**src/rtl/io_bcd_display_converter_if.sv**
```systemverilog
// Handshake and display bundle between the I/O write path
// and the BCD converter engine.
interface io_bcd_display_converter_if #(
  parameter int DATA_WIDTH = 32
);
  logic                  start;
  logic [DATA_WIDTH-1:0] dataIn;
  logic                  ready;
  logic                  busy;
  logic                  done;
  logic                  overflow;
  logic [3:0]            unidade;
  logic [3:0]            dezena;
  logic [3:0]            centena;

  modport master (
    output start,
    output dataIn,
    input  ready,
    input  busy,
    input  done,
    input  overflow,
    input  unidade,
    input  dezena,
    input  centena
  );

  modport slave (
    input  start,
    input  dataIn,
    output ready,
    output busy,
    output done,
    output overflow,
    output unidade,
    output dezena,
    output centena
  );
endinterface

```
**src/rtl/io_bcd_display_converter.sv**
```systemverilog
// Sequential double-dabble converter: output-port word to three
// held BCD digits, saturating at MAX_VALUE with an overflow flag.
module io_bcd_display_converter #(
  parameter int DATA_WIDTH = 32,
  parameter int MAX_VALUE  = 999
) (
  input logic clock,
  input logic reset,
  io_bcd_display_converter_if.slave bus
);

  localparam logic [1:0] IDLE   = 2'd0;
  localparam logic [1:0] SHIFT  = 2'd1;
  localparam logic [1:0] FINISH = 2'd2;

  localparam int CW = $clog2(DATA_WIDTH + 1);
  localparam logic [CW-1:0] LAST = CW'(DATA_WIDTH);
  localparam logic [DATA_WIDTH-1:0] MAXV = DATA_WIDTH'(MAX_VALUE);

  logic [1:0]            state;
  logic [DATA_WIDTH-1:0] shiftReg;
  logic [11:0]           acc;
  logic [11:0]           adj;
  logic [CW-1:0]         cnt;
  logic                  satFlag;
  logic                  doneReg;
  logic                  overReg;
  logic [3:0]            uniReg;
  logic [3:0]            dezReg;
  logic [3:0]            cenReg;

  function automatic logic [3:0] addThree(input logic [3:0] d);
    return (d >= 4'd5) ? d + 4'd3 : d;
  endfunction

  always_comb begin
    adj = {addThree(acc[11:8]),
           addThree(acc[7:4]),
           addThree(acc[3:0])};
  end

  always_ff @(posedge clock) begin
    if (reset) begin
      state    <= IDLE;
      shiftReg <= '0;
      acc      <= '0;
      cnt      <= '0;
      satFlag  <= 1'b0;
      doneReg  <= 1'b0;
      overReg  <= 1'b0;
      uniReg   <= '0;
      dezReg   <= '0;
      cenReg   <= '0;
    end else begin
      doneReg <= 1'b0;
      unique case (state)
        IDLE: begin
          if (bus.start) begin
            shiftReg <= bus.dataIn;
            satFlag  <= (bus.dataIn > MAXV);
            acc      <= '0;
            cnt      <= '0;
            state    <= SHIFT;
          end
        end
        SHIFT: begin
          // One extra SHIFT cycle after the last shift keeps latency at W+2
          if (cnt == LAST) begin
            state <= FINISH;
          end else begin
            acc      <= 12'({adj, shiftReg[DATA_WIDTH-1]});
            shiftReg <= {shiftReg[DATA_WIDTH-2:0], 1'b0};
            cnt      <= cnt + 1'b1;
          end
        end
        FINISH: begin
          if (satFlag) begin
            cenReg <= 4'd9;
            dezReg <= 4'd9;
            uniReg <= 4'd9;
          end else begin
            cenReg <= acc[11:8];
            dezReg <= acc[7:4];
            uniReg <= acc[3:0];
          end
          overReg <= satFlag;
          doneReg <= 1'b1;
          state   <= IDLE;
        end
        default: state <= IDLE;
      endcase
    end
  end

  assign bus.ready    = (state == IDLE);
  assign bus.busy     = (state != IDLE);
  assign bus.done     = doneReg;
  assign bus.overflow = overReg;
  assign bus.unidade  = uniReg;
  assign bus.dezena   = dezReg;
  assign bus.centena  = cenReg;

endmodule
```
**src/flat_wrapper.sv**
```systemverilog
// flat-port wrapper written by rule: the top's interface ports become plain ports
module io_bcd_display_converter_flat 
#(
  parameter int DATA_WIDTH = 32,
  parameter int MAX_VALUE  = 999
)
  (clock, reset, bus_start, bus_dataIn, bus_ready, bus_busy, bus_done, bus_overflow, bus_unidade, bus_dezena, bus_centena);
  io_bcd_display_converter_if #(.DATA_WIDTH(DATA_WIDTH)) bus_i ();
  input logic clock;
  input logic reset;
  input wire logic [$bits(bus_i.start)-1:0] bus_start;
  input wire logic [$bits(bus_i.dataIn)-1:0] bus_dataIn;
  output wire logic [$bits(bus_i.ready)-1:0] bus_ready;
  output wire logic [$bits(bus_i.busy)-1:0] bus_busy;
  output wire logic [$bits(bus_i.done)-1:0] bus_done;
  output wire logic [$bits(bus_i.overflow)-1:0] bus_overflow;
  output wire logic [$bits(bus_i.unidade)-1:0] bus_unidade;
  output wire logic [$bits(bus_i.dezena)-1:0] bus_dezena;
  output wire logic [$bits(bus_i.centena)-1:0] bus_centena;
  assign bus_i.start = bus_start;
  assign bus_i.dataIn = bus_dataIn;
  assign bus_ready = bus_i.ready;
  assign bus_busy = bus_i.busy;
  assign bus_done = bus_i.done;
  assign bus_overflow = bus_i.overflow;
  assign bus_unidade = bus_i.unidade;
  assign bus_dezena = bus_i.dezena;
  assign bus_centena = bus_i.centena;
  io_bcd_display_converter #(.DATA_WIDTH(DATA_WIDTH), .MAX_VALUE(MAX_VALUE)) u_core (.clock(clock), .reset(reset), .bus(bus_i));
endmodule
```
**config.mk**
```make
export PLATFORM = ihp-sg13g2
export DESIGN_NAME = io_bcd_display_converter_flat
export DESIGN_NICKNAME = d
export VERILOG_FILES = /design/src/rtl/io_bcd_display_converter_if.sv /design/src/rtl/io_bcd_display_converter.sv /design/src/flat_wrapper.sv
export SDC_FILE = /design/constraint.sdc
export NUM_CORES = 1
export LEC_CHECK = 0
export BUFFER_PORTS_ARGS = -buffer_cell sg13g2_buf_4
export CORE_MARGIN = 20
export CORE_UTILIZATION = 62
export CTS_CLUSTER_DIAMETER = 100
export DETAILED_ROUTE_END_ITERATION = 10
export PLACE_DENSITY = 0.87
export SYNTH_ARGS = -nofsm -noshare
export SYNTH_HDL_FRONTEND = slang
export SYNTH_SLANG_ARGS = --single-unit
```
**constraint.sdc**
```tcl
create_clock -name clock -period 2.5 [get_ports clock]
set_clock_uncertainty 0.2 [all_clocks]
set_input_delay 0.5 -clock clock [delete_from_list [all_inputs] [get_ports clock]]
set_output_delay 0.5 -clock clock [all_outputs]
set_load 0.005 [all_outputs]
```
==> flow_summary.toml, run 1 <==
[synth]
synth_area_leader_cell = "dfrbpq_1"
syn_inst = 391
synth_area_per_cell_um2 = 16.85
ys_seq_elements = 67
yosysMostFrequentCell = "nor3_1"
syn-cell-area_um2 = 6588
ys.flop_type = "dfrbpq_1"
synthTopCellsByCount = "83 x nor3_1, 67 x dfrbpq_1, 47 x a21oi_1, 31 x mux2_1, 25 x nor2_1"
synth_top_cell_area_share = 0.4982
ys_types = 27
ys_top_cells_by_area = "dfrbpq_1 50%, nor3_1 11%, mux2_1 8.5%, a21oi_1 6.5%, nor2_1 2.8%"
yosysWarnings = 1
synth-seq-area-share = 0.4982

[sta]
slew_headroom = 0.8765
tightest_slew_ns = 0.3098
fin_crit_ns = 1.810
fin_setup_tns_ns = 0
fmax_ghz = 0.5525
setup_viol = 0
post-route-period-util = 0.7240
finalMaxSlewViolations = 0
rsz0062_at_grt = "false"
finalHoldViolCount = 0
drv_fanout = 1

[critical_path]
reg2reg_depth = 7
arrival_ns = 1.11
crit_path_end_kind = "output port"
cp_max_fo = 8
worstSetupStartpointType = "flop"
critPathRequiredTime_ns = 1.80
worstSetupPathType = "flop to output port"

[die]
die_height_um = 143.1
core_um2 = 10100
start_util = 0.6526
io_pins = 51
fp.dieW_um = 143.1
rows = 26
well_tap_count = 0
die_area_um2 = 20470

[power_and_ir_drop]
peakVddDrop_mv = 6.131
leakagePower_nw = 172.0
power.density_nw_per_um2 = 307.8
power.switching_w = 0.0004286
netSwitchingFraction = 0.1693
pwr-share-comb = 0.078
finalPower_w = 0.002531
intPower_w = 0.002102
pwr-share-clk = 0.318
seqPwrFrac = 0.604

[routing]
wl_per_cell_um = 23.91
via_per_inst = 6.182
wirelength_um = 13010
drc = 0
num_vias = 3363
drtPass1Iterations = 4
postRouteAntennaNets = 0
drt_iter0_markers = 288

[global_routing]
grt_pass1_wl_um = 20740
grt_max_degree = 17
grt-ovfl-total = 0
antenna_found_initial = 0
grt_pass1_vias = 3301
grt_use_total = 0.09051

[cts]
clk_path_buf_depth = 2
cts_hold_buffers = 0
cts-resized-gates = 0
clk_pin_slew_ns = 0.03
clkSinkCount = 67
cts_tree = "built"
clockRootBuffer = "buf_4"
cts_setup_buffers = 0
numCtsBuffers = 17
cts_htree_levels = 4
clock_latency_ns = 0.33

[finish]
drive_gt1_frac = 0.1287
nets = 568
antenna_cells = 0
syn_to_final_growth_pct = 24.84
finalInstanceArea_um2 = 8225

[placed_design]
dp_hpwl_um = 10080
postPlaceCellArea_um2 = 7762
globalplace.congestion = 0.4857
port_buffers = 50

[outcome]
violations = "max-fanout violations"
outcome = "finished with violations"

[hold_path]
hold_path_class = "flop to flop"
whs_path_depth = 2

[job]
cap_violations = 0
[worst max-delay path, cell delays in order (launching register included)]
cell and delay (ns):
dfrbpq_1 0.21, buf_1 0.16, nor2_1 0.24, buf_4 0.17
[kinds of logic after synthesis]
logic type | after synthesis | share of synthesized area
xor+xnor | 6 | 0.01322
flops | 67 | 0.4982
buf+inv | 39 | 0.05343
simple gates | 171 | 0.2360
compound gates | 76 | 0.1126
mux | 31 | 0.08538
other cells | 1 | 0.001102
[power by group through the flow]
| stage | sequential [W] | clock (W) | combinational [W] |
|---|---|---|---|
| finish | 0.00153 | 0.000805 | 0.000199 |
| global route | 0.00153 | 0.000859 | 0.000217 |
| CTS | 0.00153 | 0.000815 | 0.000195 |
| detailed placement | 0.00154 | 0 | 0.000193 |
| global placement | 0.00154 | 0 | 0.000187 |
| floorplan | 0.00153 | 0 | 0.000129 |
[final timing paths]
path	startpoint	endpoint	slack (ns)
worst max-delay path	u_core.state[0]$_SDFFE_PP0P_	bus_ready	0.69
worst min-delay path	u_core.bus.centena[2]$_SDFFE_PP0P_	u_core.bus.centena[2]$_SDFFE_PP0P_	0.09
worst max register to register	u_core.state[0]$_SDFFE_PP0P_	u_core.shiftReg[30]$_SDFFE_PP0P_	0.84
worst min register to register	u_core.bus.centena[2]$_SDFFE_PP0P_	u_core.bus.centena[2]$_SDFFE_PP0P_	0.09
[stage by stage]
| stage | utilization | hold slack, ns | instances | setup slack (ns) |
|---|---|---|---|---|
| after floorplan | - | 0.06980 | 457 | 1.118 |
| after global placement | 0.7689 | 0.08011 | 514 | 0.7326 |
| after detailed placement | 0.7689 | 0.08511 | 514 | 0.7031 |
| after CTS | 0.8147 | 0.09548 | 544 | 0.6944 |
| after global routing | 0.8147 | 0.09352 | 544 | 0.6136 |
| final | 0.8147 | 0.09261 | 544 | 0.6900 |
[final cells by class]
cell class,count,area [µm²]
Fill cell,397,1871
Timing Repair Buffer,88,1003
Inverter,8,43.55
Clock inverter,13,70.76
Sequential cell,67,3282
Multi-Input combinational cell,284,2947
Clock buffer,17,391.9
Tie cell,67,486.3
[per-layer routing]
layer   up-vias  wire length [µm]  track usage
Metal3      126              5334       0.1296
Metal5        -                 0            0
Metal2     1545              6980       0.2468
Metal1     1692                 -            -
Metal4        0               693            0
[flip-flops by register name, summed over array words and instances, names as in the netlist]
signal	flops
u_core.bus.centena	4
u_core.bus.dezena	4
u_core.shiftReg	32
u_core.bus.done	1
u_core.bus.unidade	4
u_core.cnt	6
u_core.state	2
u_core.bus.overflow	1
u_core.acc	12
u_core.satFlag	1
[placed cells by master, fill, tap and decap left out, drive strengths merged]
master,netlist,final
buf,31,105
nor3,83,83
dfrbpq,67,67
tiehi,1,67
a21oi,47,47
mux2,31,31
nor2,25,25
inv,8,21
nand2,20,20
o21ai,17,17
nor4,9,9
nand3b,8,8
a21o,7,7
nand4,7,7
xnor2,6,6
nand2b,5,5
nand3,5,5
a221oi,5,5
or2,5,5
and4,2,2
nor2b,1,1
and3,1,1
(Power assumes the default switching activity.)
==> run 2, diff against run 1 <==
--- a/config.mk
+++ b/config.mk
@@ -7,10 +7,10 @@
 export LEC_CHECK = 0
 export BUFFER_PORTS_ARGS = -buffer_cell sg13g2_buf_4
 export CORE_MARGIN = 20
-export CORE_UTILIZATION = 62
+export CORE_UTILIZATION = 58
 export CTS_CLUSTER_DIAMETER = 100
 export DETAILED_ROUTE_END_ITERATION = 10
-export PLACE_DENSITY = 0.87
+export PLACE_DENSITY = 0.82
 export SYNTH_ARGS = -nofsm -noshare
 export SYNTH_HDL_FRONTEND = slang
 export SYNTH_SLANG_ARGS = --single-unit
==> constraint.sdc (replaced) <==
create_clock -name clock -period 1.8 [get_ports clock]
set_clock_uncertainty 0.2 [all_clocks]
set_input_delay 0.36 -clock clock [delete_from_list [all_inputs] [get_ports clock]]
set_output_delay 0.36 -clock clock [all_outputs]
set_load 0.005 [all_outputs]
==> run 2 against run 1 <==
  * The run still ends with max-fanout violations unresolved
  * Register-to-register slack worse by 0.52 ns
  * Setup slack worse by 0.55 ns
  * Via count down 3.0%
  * Critical path type unchanged
  * Final area up 0.77%
==> flow_summary.toml, run 2 (synthesized netlist as in run 1, its figures left out) <==
[outcome]
outcome = "finished with violations"
violations = "max-fanout violations"

[finish]
reg_top3 = "u_core.shiftReg: 32 flops, u_core.acc: 12 flops, u_core.cnt: 6 flops"
top_register = "u_core.shiftReg"
syn_to_final_growth_pct = 25.81
finalInstanceArea_um2 = 8288
final_core_util = 0.7655
final_cell_mix = "83 x nor3_1, 67 x dfrbpq_1, 67 x tiehi"
nets = 572
final_common_cell = "nor3_1"
antenna_cells = 0
drive_gt1_frac = 0.1332
largest_register_ffs = 32

[job]
cap_violations = 0

[critical_path]
crit_start = "u_core.state[0]$_SDFFE_PP0P_"
slowest_delay_ns = 0.24
slowest_stage = "nor2_1"
critical_path.cell_chain = "buf_1 -> nor2_1 -> buf_4"
rrSetupSlack_ns = 0.32
critPathRequiredTime_ns = 1.24
worstSetupStartpointType = "flop"
cp_max_fo = 8
crit_path_end_kind = "output port"
critPathTopFamily = "buffers and inverters"
worstSetupPathType = "flop to output port"
arrival_ns = 1.10
cp_num_buf_inv = 2
regToRegStartpoint = "u_core.cnt[0]$_SDFFE_PP0P_"

[sta]
fin_setup_tns_ns = 0
tightest_slew_ns = 0.3747
fin_crit_ns = 1.659
fin_ws_ns = 0.1413
slew_headroom = 0.8505
setup_viol = 0
finalMaxSlewViolations = 0
fmax_ghz = 0.6029
post-route-period-util = 0.9215
rsz0062_at_grt = "false"
finalHoldViolCount = 0
drv_fanout = 1

[power_and_ir_drop]
power.density_nw_per_um2 = 423.4
leakagePower_nw = 209.1
finalPower_w = 0.003509
peakVddDrop_mv = 5.810

[global_routing]
grt_pass1_wl_um = 20570
grt_use_total = 0.08338
antenna_found_initial = 0
grt_max_degree = 17
grt_pass1_vias = 3328
grt-ovfl-total = 0

[cts]
clk_path_buf_depth = 2
cts_htree_levels = 4
clockRootBuffer = "buf_4"
clock_latency_ns = 0.33
cts_tree = "built"
clk_pin_slew_ns = 0.03
numCtsBuffers = 17
clkSinkCount = 67

[die]
die_area_um2 = 21480
rows = 27
well_tap_count = 0
core_um2 = 10830
fp.dieW_um = 146.6
io_pins = 51
die_height_um = 146.6
start_util = 0.6085

[placed_design]
postPlaceCellArea_um2 = 7793
globalplace.congestion = 0.5134
dp_slack_ns = 0.2401
port_buffers = 50
dp_hpwl_um = 9806

[routing]
drt-metal2-wl_um = 6781
num_vias = 3261
via_per_inst = 5.951
drc = 0
wl_per_cell_um = 23.08
wirelength_um = 12650
wl_metal3_um = 5343
wl_metal4_um = 498
drtPass1Iterations = 4
drt_iter0_markers = 215
postRouteAntennaNets = 0

[hold_path]
hold_path_class = "input port to flop"
hp-start = "bus_start"
run 2: cell count changes in the layout (fill, tap and decap cells not counted):
cell | previous run | this run
buf_1 | 37 | 36
buf_2 | 1 | 2
dlygate4sd3_1 | 0 | 2
buf_4 | 51 | 53
run 2: worst reg2reg max path, stage delays in order (launching register included):
cell      delay (ns)
dfrbpq_1        0.23
nor4_2          0.19
nand3_1         0.37
buf_1           0.20
a21oi_1         0.11
nor3_1          0.06
run 2: final cells by class:
type,instances,area [µm²]
sequential,67,3282
multi-input combinational,284,2947
fill,480,2538
timing repair buffer,92,1067
tie,67,486.3
clock buffer,17,391.9
clock inverter,13,70.76
inverter,8,43.55
run 2: worst paths after layout:
path                                                    endpoint  depth (start not counted)
worst min-delay path             u_core.shiftReg[0]$_SDFFE_PP0P_                          3
worst max-delay path                                   bus_ready                          3
worst min register to register  u_core.shiftReg[15]$_SDFFE_PP0P_                          2
worst max register to register  u_core.shiftReg[20]$_SDFFE_PP0P_                          5
run 2: per-layer routing:
metal	vias up	part of all wire	global-route usage
Metal2	1465	0.54	0.2174
Metal3	91	0.42	0.1271
Metal4	4	0.039	0
Metal1	1701	-	-
Metal5	-	0.0019	0
run 2: report_power, final:
part           internal (W)  total (W)  switching [W]
Clock              0.000690    0.00111       0.000422
Combinational      0.000139   0.000276       0.000137
Sequential          0.00209    0.00212      0.0000274
run 2: repair_timing:
action                    in CTS  in global routing
hold buffers                   1                  1
resized for setup              0                  0
hold endpoints to repair       3                  1
setup buffers                  0                  0
run 2: metrics by stage:
step	instances	hold WS, ns
2_1_floorplan	457	0.06980
3_3_place_gp	516	0.08047
3_5_place_dp	516	0.08539
4_1_cts	547	0.002838
5_1_grt	548	0.01608
6_report	548	0.03704
